### src/rtl/mem_arbiter_pkg.sv
// Shared constants for the two-master RAM arbiter: bus width defaults and master IDs.
// No logic here; imported by mem_arbiter and rr_pick2.
package mem_arbiter_pkg;

  localparam int AW_DEF        = 16;
  localparam int DW_DEF        = 16;
  localparam int MAX_BURST_DEF = 4;

  // NONE marks "no master holds the lock".
  typedef enum logic [1:0] {
    M0   = 2'd0,
    M1   = 2'd1,
    NONE = 2'd2
  } master_e;

  function automatic master_e id_to_master(input logic id);
    return id ? M1 : M0;
  endfunction

endpackage

### src/rtl/mem_arbiter_rr_pick2.sv
// Two-way round-robin pick with lock override and burst limit; purely combinational.
// Zero latency; valid whenever any request is present.
module rr_pick2
  import mem_arbiter_pkg::*;
#(
  parameter int MAX_BURST = MAX_BURST_DEF,
  parameter int BW        = 3
) (
  input  logic [1:0]    i_req,
  input  master_e       i_lock_owner,
  input  logic [BW-1:0] i_burst_cnt,
  input  logic          i_last_grant,
  output logic          o_valid,
  output logic          o_winner
);

  logic w_lock_vld;
  logic w_lock_id;
  logic w_other_id;
  logic w_at_limit;

  assign w_lock_vld = (i_lock_owner != NONE);
  assign w_lock_id  = (i_lock_owner == M1);
  assign w_other_id = ~w_lock_id;
  assign w_at_limit = (i_burst_cnt == BW'(MAX_BURST));

  always_comb begin
    o_valid  = |i_req;
    o_winner = 1'b0;
    if (w_lock_vld && i_req[w_lock_id]) begin
      // The owner keeps the port until its burst budget runs out while the other side waits.
      o_winner = (w_at_limit && i_req[w_other_id]) ? w_other_id : w_lock_id;
    end else begin
      case (i_req)
        2'b01:   o_winner = 1'b0;
        2'b10:   o_winner = 1'b1;
        2'b11:   o_winner = ~i_last_grant;
        default: o_winner = 1'b0;
      endcase
    end
  end

endmodule

### src/rtl/mem_arbiter.sv
// Shares one RAM port between two masters: grant and address issue in the request cycle,
// read data returns one cycle later with a per-master valid; a losing request simply waits.
module mem_arbiter
  import mem_arbiter_pkg::*;
#(
  parameter int AW        = AW_DEF,
  parameter int DW        = DW_DEF,
  parameter int MAX_BURST = MAX_BURST_DEF
) (
  input  logic          clk,
  input  logic          rst,
  input  logic          m0_req,
  input  logic [AW-1:0] m0_addr,
  input  logic [DW-1:0] m0_wdata,
  input  logic          m0_we,
  input  logic          m0_lock,
  output logic          m0_gnt,
  output logic [DW-1:0] m0_rdata,
  output logic          m0_rvalid,
  input  logic          m1_req,
  input  logic [AW-1:0] m1_addr,
  input  logic [DW-1:0] m1_wdata,
  input  logic          m1_we,
  input  logic          m1_lock,
  output logic          m1_gnt,
  output logic [DW-1:0] m1_rdata,
  output logic          m1_rvalid,
  output logic [AW-1:0] memAddr,
  input  logic [DW-1:0] memRead,
  output logic [DW-1:0] memWrite,
  output logic          memWE
);

  localparam int BW = $clog2(MAX_BURST + 1);

  logic          r_last_grant;
  master_e       r_lock_owner;
  logic [BW-1:0] r_burst_cnt;
  logic          r_rd_pending;
  logic          r_rd_master;
  logic [AW-1:0] r_mem_addr;
  logic [DW-1:0] r_mem_wdata;

  logic          w_win_valid;
  logic          w_winner;
  logic [AW-1:0] w_win_addr;
  logic [DW-1:0] w_win_wdata;
  logic          w_win_we;
  logic          w_win_lock;
  logic          w_same_owner;
  logic [BW-1:0] w_burst_nxt;

  rr_pick2 #(
    .MAX_BURST (MAX_BURST),
    .BW        (BW)
  ) u_pick (
    .i_req        ({m1_req, m0_req}),
    .i_lock_owner (r_lock_owner),
    .i_burst_cnt  (r_burst_cnt),
    .i_last_grant (r_last_grant),
    .o_valid      (w_win_valid),
    .o_winner     (w_winner)
  );

  assign w_win_addr  = w_winner ? m1_addr  : m0_addr;
  assign w_win_wdata = w_winner ? m1_wdata : m0_wdata;
  assign w_win_we    = w_winner ? m1_we    : m0_we;
  assign w_win_lock  = w_winner ? m1_lock  : m0_lock;

  // Burst counting continues only while the same master re-wins on a held lock.
  assign w_same_owner = (r_lock_owner == id_to_master(w_winner));
  assign w_burst_nxt  = !w_same_owner                        ? BW'(1) :
                        (r_burst_cnt == BW'(MAX_BURST))      ? r_burst_cnt :
                                                               r_burst_cnt + BW'(1);

  always_ff @(posedge clk or negedge rst) begin
    if (!rst) begin
      r_last_grant <= 1'b1;
      r_lock_owner <= NONE;
      r_burst_cnt  <= '0;
      r_rd_pending <= 1'b0;
      r_rd_master  <= 1'b0;
      r_mem_addr   <= '0;
      r_mem_wdata  <= '0;
    end else if (w_win_valid) begin
      r_last_grant <= w_winner;
      r_lock_owner <= w_win_lock ? id_to_master(w_winner) : NONE;
      r_burst_cnt  <= w_burst_nxt;
      r_rd_pending <= ~w_win_we;
      r_rd_master  <= w_winner;
      r_mem_addr   <= w_win_addr;
      r_mem_wdata  <= w_win_wdata;
    end else begin
      r_rd_pending <= 1'b0;
    end
  end

  always_comb begin
    memAddr   = r_mem_addr;
    memWrite  = r_mem_wdata;
    memWE     = 1'b0;
    m0_gnt    = 1'b0;
    m1_gnt    = 1'b0;
    m0_rvalid = r_rd_pending & ~r_rd_master;
    m1_rvalid = r_rd_pending &  r_rd_master;
    m0_rdata  = m0_rvalid ? memRead : '0;
    m1_rdata  = m1_rvalid ? memRead : '0;
    if (w_win_valid) begin
      memAddr  = w_win_addr;
      memWrite = w_win_wdata;
      memWE    = w_win_we;
      m0_gnt   = ~w_winner;
      m1_gnt   = w_winner;
    end
    // Reset overrides everything, including combinational grants from live requests.
    if (!rst) begin
      memAddr   = '0;
      memWrite  = '0;
      memWE     = 1'b0;
      m0_gnt    = 1'b0;
      m1_gnt    = 1'b0;
      m0_rvalid = 1'b0;
      m1_rvalid = 1'b0;
      m0_rdata  = '0;
      m1_rdata  = '0;
    end
  end

endmodule

### config.mk
export PLATFORM = asap7
export DESIGN_NAME = mem_arbiter
export DESIGN_NICKNAME = d
export VERILOG_FILES = /design/src/rtl/mem_arbiter_pkg.sv /design/src/rtl/mem_arbiter_rr_pick2.sv /design/src/rtl/mem_arbiter.sv
export SDC_FILE = /design/constraint.sdc
export NUM_CORES = 1
export LEC_CHECK = 0
export BUFFER_PORTS_ARGS = -buffer_cell BUFx2_ASAP7_75t_R
export CAP_MARGIN = 30
export CELL_PAD_IN_SITES_DETAIL_PLACEMENT = 1
export CELL_PAD_IN_SITES_GLOBAL_PLACEMENT = 2
export CORE_MARGIN = 2
export CORE_UTILIZATION = 28
export CORNER = BC
export DETAILED_ROUTE_END_ITERATION = 10
export HOLD_SLACK_MARGIN = 12.0
export MAX_ROUTING_LAYER = M5
export PLACE_DENSITY_LB_ADDON = 0.05
export SYNTH_ARGS = -nofsm -noshare
export SYNTH_HDL_FRONTEND = slang
export SYNTH_SLANG_ARGS = --single-unit
### constraint.sdc
# times in ps, capacitances in fF
create_clock -name clk -period 180 [get_ports clk]
set_input_delay 9 -clock clk [delete_from_list [all_inputs] [get_ports clk]]
set_output_delay 9 -clock clk [all_outputs]
set_load 0.5 [all_outputs]
Yosys cells after proc, flatten, opt, wreduce, memory -nomap -nowiden --
Index checks and enable logic that the tools add are counted.
Word-level totals: flip-flop bits (word level) 40, input bits 88, word-level logic and storage cells 60, output and inout port bits 69
Cells by class: reduce and logical (&&, ||, !) cells 4, equal/unequal tests 7, bitwise gates (word level) 7, $add $sub $neg 1, muxes and demuxes 32, magnitude comparators 2
Operators with widths (count):
- $mux W16 | 10
- $mux W1 | 18
- $mux W3 | 2
- $not A1 Y1 | 5
- $eq A2 B2 Y1 const B | 2
- $lt A1 B2 Y1 const B | 2
- $ne A2 B2 Y1 const B | 2
- $add A3 B1 Y3 const B | 1
- $eq A3 B3 Y1 const B | 1
- $and A1 B1 Y1 | 2
- $eq A2 B1 Y1 const B | 1
- $eq A2 B2 Y1 | 1
- $logic_and A1 B1 Y1 | 2
- $mux W2 | 1
- $pmux W1 S2 | 1
- $reduce_and A2 Y1 | 1
- $reduce_or A2 Y1 | 1

Longest topological paths before layout --
Gate-level depths: netlist (run 1).
word-level depth 11, gate-level depth with buffers 7, gate-level depth less buffers 5

By module --
A second synthesis (run 1) with hierarchy kept.
Unflattened totals: cells, all modules 311, area, all modules 42.180 um^2
By module, submodules not included:
- mem_arbiter | cells each 299, seq. area each 15.163 um^2, area each 41.145 um^2, times used 1
- rr_pick2 | cells each 12, seq. area each 0.000 um^2, area each 1.035 um^2, times used 1

Least setup slack after synthesis (run 1) --
OpenSTA, ideal clock, no wires.
path type register to register, start point reg r_burst_cnt[0], end point reg r_rd_pending, path buffers 2, setup slack -23.4 ps, stages on the path, launching flop included 8, arrival time 188.6 ps, library setup time 14.8 ps, data required time 165.2 ps, clock period less this slack 203.4 ps, cells stage by stage DFFASRHQNx1 INVx3 OR4x1 AO32x1 BUFx6f BUFx12f AOI21x1 OA211x2
Between the ends: cells in the longest elaborated chain, start to end 7
RTL lines:
- start: declaration | RTL line mem_arbiter.sv:38 | logic [BW-1:0] r_burst_cnt;
- start signal: assignment | RTL line mem_arbiter.sv:88 | r_burst_cnt <= w_burst_nxt;
- $eq A3 B3 Y1 | RTL line mem_arbiter_rr_pick2.sv:25 | assign w_at_limit = (i_burst_cnt == BW'(MAX_BURST));
- $logic_and A1 B1 Y1 | RTL line mem_arbiter_rr_pick2.sv:32 | o_winner = (w_at_limit && i_req[w_other_id]) ? w_other_id : w_lock_id;
- $mux W1 | RTL line mem_arbiter_rr_pick2.sv:32
- $mux W1 | RTL line mem_arbiter_rr_pick2.sv:30 | if (w_lock_vld && i_req[w_lock_id]) begin
- $mux W1 | RTL line mem_arbiter.sv:67 | assign w_win_we = w_winner ? m1_we : m0_we;
- $not A1 Y1 | RTL line mem_arbiter.sv:89 | r_rd_pending <= ~w_win_we;
- $mux W1 | RTL line mem_arbiter.sv:85 | end else if (w_win_valid) begin
- end signal: assignment | RTL line mem_arbiter.sv:89
- end: declaration | RTL line mem_arbiter.sv:39 | logic r_rd_pending;
No other way between the ends. A chain may end at the register's enable or synchronous reset.

Worst setup path in the final report (run 1) --
start point reg r_lock_owner[1], end point out memAddr[15]
Between the ends: cells in the longest elaborated chain, start to end 9, elaborated cells on any way between the ends 14, classes of those cells 2 x eq/ne; 9 x mux; 1 x bitwise; 2 x reduce/logical
RTL lines:
- start: declaration | RTL line mem_arbiter.sv:37 | master_e r_lock_owner;
- start signal: assignment | RTL line mem_arbiter.sv:87 | r_lock_owner <= w_win_lock ? id_to_master(w_winner) : NONE;
- $eq A2 B1 Y1 | RTL line mem_arbiter_rr_pick2.sv:23 | assign w_lock_id = (i_lock_owner == M1);
- $mux W1 (implied by the code) (2 in a row) | RTL line mem_arbiter_rr_pick2.sv:32
- $logic_and A1 B1 Y1 | RTL line mem_arbiter_rr_pick2.sv:32
- $mux W1 | RTL line mem_arbiter_rr_pick2.sv:32
- $mux W1 * | RTL line mem_arbiter_rr_pick2.sv:30
- $mux W16 * | RTL line mem_arbiter.sv:65 | assign w_win_addr = w_winner ? m1_addr : m0_addr;
- $mux W16 * | RTL line mem_arbiter.sv:108 | if (w_win_valid) begin
- $mux W16 * | RTL line mem_arbiter.sv:116 | if (!rst) begin
- end: declaration | RTL line mem_arbiter.sv:28 | output logic [AW-1:0] memAddr,
Every way passes the cells marked *; elsewhere a longest branch is shown, timed or not. The select of a mux whose other input is x is not followed.

==> results of run 1 <==
## report_power, final
| part | internal [W] | switching (W) |
|---|---|---|
| logic | 0.000306 | 0.000259 |
| clock network | 0.000106 | 0.000114 |
| registers | 0.000327 | 0.0000233 |
## per-layer routing
| metal | up-vias | routed length, um | track usage [%] |
|---|---|---|---|
| M1 | 1860 | - | - |
| M6 | 0 | 0 | - |
| M7 | - | 0 | - |
| M3 | 267 | 752 | 12.60 |
| M5 | 0 | 112 | 3.158 |
| M2 | 2583 | 651 | 14.18 |
| M4 | 86 | 184 | 3.638 |
## synthesized netlist by cell type
master / number
TIEHIx1: 1
NAND2x1: 33
NOR2x1: 34
AOI21x1: 34
AO31x2: 1
BUFx3: 3
OR4x1: 2
AO21x1: 8
INVx1: 9
BUFx2: 26
AND5x1: 1
OR3x1: 32
DFFASRHQNx1: 40
OA211x2: 35
INVx3: 1
BUFx12f: 1
OR2x2: 3
AO32x1: 2
OA21x2: 1
BUFx6f: 4
OA31x2: 35
AND3x1: 7
AOI211x1: 1
AND2x2: 36
INVx2: 1
AND4x1: 1
## worst max-delay path: cells and delay by family, from the launching register on
kind                   cells  cell delay, ps
and+or+nand+nor            1              27
DFF                        1              47
buffers and inverters      3              53
AOI/OAI and AO/OA          3              77
## worst min-delay path by stage
stage | start | to | slack, ps | depth (start not counted)
2_1_floorplan | rst | r_last_grant$_DFFE_PN1P_ | -17 | 0
3_3_place_gp | rst | r_rd_pending$_DFF_PN0_ | 15 | 1
3_5_place_dp | rst | r_rd_pending$_DFF_PN0_ | 15 | 1
4_1_cts | m1_lock | r_lock_owner[1]$_DFFE_PN1P_ | 12 | 5
5_1_grt | m0_wdata[0] | r_mem_wdata[0]$_DFF_PN0_ | 13 | 4
6_report | m1_lock | r_lock_owner[1]$_DFFE_PN1P_ | 14 | 5
## state kept, by name (all words and copies together) (netlist names)
| register | flops |
|---|---|
| r_lock_owner | 2 |
| r_rd_master | 1 |
| r_rd_pending | 1 |
| r_burst_cnt | 3 |
| r_mem_wdata | 16 |
| r_last_grant | 1 |
| r_mem_addr | 16 |
## timing repair
item	4_1_cts	5_1_grt
hold endpoints to repair	78	0
hold buffers	112	0
gates resized for setup	32	7
gates cloned	5	1
setup buffers	5	6
setup endpoints to repair	107	105
pin swaps	11	6
## cells in the final DEF, fill, tap and decap left out, types with 3 or more instances in the layout
master | Yosys | routed
AND2x2 | 36 | 36
AND3x1 | 7 | 5
AND3x4 | 0 | 3
AO21x1 | 8 | 8
AOI21x1 | 34 | 34
BUFx2 | 26 | 251
BUFx3 | 3 | 46
BUFx4 | 0 | 5
BUFx6f | 4 | 12
DFFASRHQNx1 | 40 | 40
INVx1 | 9 | 8
NAND2x1 | 33 | 33
NOR2x1 | 34 | 34
OA211x2 | 35 | 35
OA31x2 | 35 | 35
OR2x2 | 3 | 3
OR3x1 | 32 | 32
TIEHIx1 | 1 | 40
## per-stage QoR
step | setup WS [ps] | TNS [ps] | std cells
4_1_cts | -78.94 | -3293 | 765
2_1_floorplan | -20.15 | -1146 | 391
3_5_place_dp | -42.94 | -2159 | 635
6_report | -79.29 | -3332 | 771
3_3_place_gp | -39.15 | -1940 | 635
5_1_grt | -89.26 | -3919 | 771
## cells by family (layout without fill, tap and decap cells)
logic type | Yosys count | after routing | synth area share (%)
other | 1 | 40 | 0.08929
buffers and inverters | 45 | 327 | 7.202
DFF | 40 | 40 | 30.95
and+or+nand+nor | 149 | 150 | 26.76
AOI/OAI and AO/OA | 117 | 118 | 35.00
## layout make-up
type                       count  area share [%]
multi-input combinational    268           40.60
tie                           40           2.303
timing repair buffer         308           31.65
clock buffer                   8           1.094
sequential                    40           19.96
inverter                      11          0.7102
tap                           96           3.685
==> results_dict.tcl, run 1 <==
set metrics [dict create \
    utilization_pct 44.67 \
    synth_seq_area_share_pct 30.95 \
    io_buffers 156 \
    pwr_density_cell_mw_per_mm2 14940 \
    first_pass_iters 3 \
    drive_gt1_share_pct 64.44 \
    place_area_um2 64.56 \
    synthCells 352 \
    drc 0 \
    whs_ps 14.19 \
    ios 157 \
    start_util_pct 28.81 \
    overflow 0 \
    ys_ff_latch 40 \
    ff_latch_area_um2 15.16 \
    grt_pass1_wl_um 2599 \
    crit_type "reg -> out" \
    cap_violations 0 \
    die_x_um 17.23 \
    crit_end "memAddr[15]" \
    synth_cell_type_count 26 \
    vias_per_cell 6.220 \
    status "finished with violations" \
    place_hpwl_um 1209 \
    place.gp.congestion 0.5946 \
    layout_min_cycle_time_ps 259.3 \
    clk_pin_slew_worst_paths_ps 17 \
    yosys.area.top_type "DFFASRHQNx1" \
    start_kind "register" \
    rrSetupSlack_ps -42 \
    cts_buffers 5 \
    h-tree-depth 2 \
    timing.final.ws_setup_ps -79.29 \
    finalSetupViolations 72 \
    r2r_end "r_lock_owner[1]$_DFFE_PN1P_" \
    critPathMaxStageDelay_ps 47 \
    area_growth_syn_to_layout_pct 55.06 \
    timing.final.crit_share_pct 144.0 \
    crit_slowest_cell "DFFASRHQNx1" \
    final.setup_skew_ps 1.785 \
    final_nets 762 \
    drt_iter0_markers 71 \
    grt_max_degree 48 \
    fp.dieArea_um2 296.8 \
    ys_warn_count 1 \
    multiInputGateArea_um2 30.84 \
    fill_cells 1174 \
    cp_max_fo 9 \
    power_w 0.001135 \
    wl_um 1701 \
    path_cells "INVx1, OR4x1, AO32x2, BUFx4f, AOI21x1, OA31x2, BUFx2" \
    critical_path_required_ps 171 \
    stdcell_area_um2 75.96 \
    drv_slew 0 \
    fp.dieH_um 17.23 \
    tightest_slew_ps 69.79 \
    antennaDiodeCount 0 \
    max_freq_ghz 3.857 \
    yosys-top-cells-area "DFFASRHQNx1, OA31x2, OA211x2" \
    cts.sinks 40 \
    clock_path_buffers 2 \
    rsz0062_at_grt "true" \
    rr_startpoint "r_lock_owner[1]$_DFFE_PN1P_" \
    netlist_area_um2 48.99 \
    critPathLaunch "r_lock_owner[1]$_DFFE_PN1P_" \
    violations "setup timing" \
    synth_top_area_share_pct 30.95 \
    worstRegToRegCells 9 \
    detail_route.wl_per_cell_um 2.206 \
    cts-root-buf "BUFx4" \
    ir_drop_uv 3575 \
    cts_tree "done" \
    arrival_ps 250 \
    row_count 48 \
    grt_pass1_vias 4755 \
    min_path_type "in -> reg" \
    postRouteAntennaNets 0 \
    vias 4796 \
    hold_violations 0 \
    p_leak_nw 42.37 \
    avgSynthCellArea_um2 0.1392 \
    clock_latency_ps 43 \
    relSlewSlack_pct 78.19 \
    endpoint_kind "output pin" \
    core_um2 170.1 \
    grt_util_all_layers_pct 8.879 \
]
(Power assumes the default switching activity.)
==> run 2: changes to the inputs <==
--- a/config.mk
+++ b/config.mk
@@ -10,10 +10,9 @@
 export CELL_PAD_IN_SITES_DETAIL_PLACEMENT = 1
 export CELL_PAD_IN_SITES_GLOBAL_PLACEMENT = 2
 export CORE_MARGIN = 2
-export CORE_UTILIZATION = 28
+export CORE_UTILIZATION = 33
 export CORNER = BC
 export DETAILED_ROUTE_END_ITERATION = 10
-export HOLD_SLACK_MARGIN = 12.0
 export MAX_ROUTING_LAYER = M5
 export PLACE_DENSITY_LB_ADDON = 0.05
 export SYNTH_ARGS = -nofsm -noshare
==> constraint.sdc (replaced) <==
# times in ps, capacitances in fF
create_clock -name clk -period 300 [get_ports clk]
set_input_delay 15 -clock clk [delete_from_list [all_inputs] [get_ports clk]]
set_output_delay 15 -clock clk [all_outputs]
set_load 0.5 [all_outputs]
==> results_dict.tcl, run 2 (synthesis results as in run 1) <==
set metrics [dict create \
    vias_per_cell 6.505 \
    hp-start "m1_wdata[6]" \
    io_buffers 156 \
    start_util_pct 34.09 \
    cts_tree "done" \
    layout.cells.most_common "BUFx2" \
    place_hpwl_um 1148 \
    clk_pin_slew_worst_paths_ps 19 \
    max_freq_ghz 3.388 \
    start_kind "register" \
    crit_slowest_cell "DFFASRHQNx1" \
    whs_ps 1.329 \
    place_area_um2 62.66 \
    tightest_slew_ps 86.69 \
    route.m4.wl_um 174 \
    min_path_type "in -> reg" \
    h-tree-depth 2 \
    relSlewSlack_pct 72.91 \
    grt_max_degree 52 \
    layout_min_cycle_time_ps 295.2 \
    finalSetupViolations 0 \
    critPathMaxStageDelay_ps 56 \
    fp.dieH_um 16.18 \
    largestRegisters "r_mem_addr x16, r_mem_wdata x16, r_burst_cnt x3" \
    grt_pass1_vias 4254 \
    power_w 0.0006113 \
    drv_slew 0 \
    rr_startpoint "r_burst_cnt[0]$_DFFE_PN0P_" \
    place.gp.congestion 0.5874 \
    drive_gt1_share_pct 56.68 \
    ios 157 \
    status "completed" \
    p_leak_nw 35.18 \
    cap_violations 0 \
    final_nets 648 \
    drc 0 \
    vias 4222 \
    pwr_density_cell_mw_per_mm2 9278 \
    cp_max_fo 41 \
    endpoint_kind "output pin" \
    fp.dieArea_um2 261.9 \
    ir_drop_uv 2129 \
    postRouteAntennaNets 0 \
    overflow 0 \
    path_cells "INVx3, OR4x1, AO32x2, BUFx10, OA211x2, OA31x2, BUFx2" \
    clock_latency_ps 45 \
    hold_violations 0 \
    detail_route.wl_per_cell_um 2.331 \
    wl_um 1513 \
    grt_util_all_layers_pct 8.911 \
    critical_path_required_ps 285 \
    critPathLaunch "r_burst_cnt[0]$_DFFE_PN0P_" \
    crit_type "reg -> out" \
    final_cell_mix "BUFx2, DFFASRHQNx1, TIEHIx1, AND2x2" \
    cts-root-buf "BUFx4" \
    die_x_um 16.18 \
    row_count 44 \
    cts.sinks 40 \
    wl_m2_um 609 \
    stdcell_area_um2 65.89 \
    final.setup_skew_ps 4.317 \
    core_um2 143.7 \
    first_pass_iters 4 \
    dr_wl_m3_um 621 \
    timing.final.crit_share_pct 98.39 \
    drt_iter0_markers 86 \
    cts_buffers 5 \
    fill_cells 1001 \
    setup_tns_ps 0 \
    clock_path_buffers 2 \
    antennaDiodeCount 0 \
    area_growth_syn_to_layout_pct 34.49 \
    arrival_ps 280 \
    grt_pass1_wl_um 2283 \
]
## run 2: cell types whose count changed in the layout (fill, tap and decap cells not counted)
cell	before	now
BUFx6f	12	3
INVx4	0	1
BUFx3	46	6
AO32x2	2	1
INVx2	2	1
AND3x1	5	7
INVx1	8	9
BUFx10	0	1
BUFx2	251	186
AND3x4	3	0
## run 2: stage by stage
step | utilization (%) | std cells | setup slack (ps)
after global routing | 45.85 | 649 | -7.630
after global placement | 43.61 | 610 | 55.47
final | 45.85 | 649 | 4.837
after detailed placement | 43.61 | 610 | 51.31
after CTS | 45.62 | 646 | 1.518
after floorplan | - | 391 | 91.77
## run 2: final timing paths
check | endpoint | slack [ps] | cells past startpoint
max | memWrite[14] | 5 | 7
min reg2reg | r_last_grant$_DFFE_PN1P_ | 49 | 2
min in group asynchronous | r_lock_owner[0]$_DFFE_PN0P_ | 13 | 3
max in group asynchronous | r_last_grant$_DFFE_PN1P_ | 255 | 3
max reg2reg | r_lock_owner[1]$_DFFE_PN1P_ | 70 | 7
min | r_mem_wdata[6]$_DFF_PN0_ | 1 | 4
## run 2: area by class of cell
class	count	area, um^2	share of cell area, %
timing repair buffer	196	14.77	22.42
clock inverter	1	0.08748	0.1328
multi-input combinational	266	30.27	45.94
tie	40	1.750	2.655
clock buffer	7	0.7582	1.151
tap	88	2.566	3.895
sequential	40	15.16	23.01
inverter	11	0.5249	0.7966
## run 2: what timing repair did
| action | in CTS | in global routing |
|---|---|---|
| resized for setup | 0 | 3 |
| setup endpoints to repair | 0 | 28 |
| endpoints found under the hold margin | 38 | 1 |
| hold buffers | 28 | 1 |
| setup buffers | 0 | 2 |
## run 2: metal layers
metal,share of wire (%),GRT usage [%],vias up
M1,-,-,1626
M6,0,-,0
M7,0,-,-
M2,40,15.02,2298
M5,7.0,3.384,0
M4,12,3.667,67
M3,41,11.79,231
## run 2: power by group
part           total [W]  leakage [nW]  internal [W]  switching [W]
logic           0.000268          29.9      0.000133       0.000135
registers       0.000211          4.63      0.000196      0.0000149
clock network   0.000132         0.641     0.0000612      0.0000712
## run 2: worst max-delay path, delay by kind of cell (launching register included)
family | cells | cell delay (ps)
AO/OA/AOI/OAI | 3 | 86
flip-flops | 1 | 56
AND/OR/NAND/NOR | 1 | 27
buffers and inverters | 3 | 50
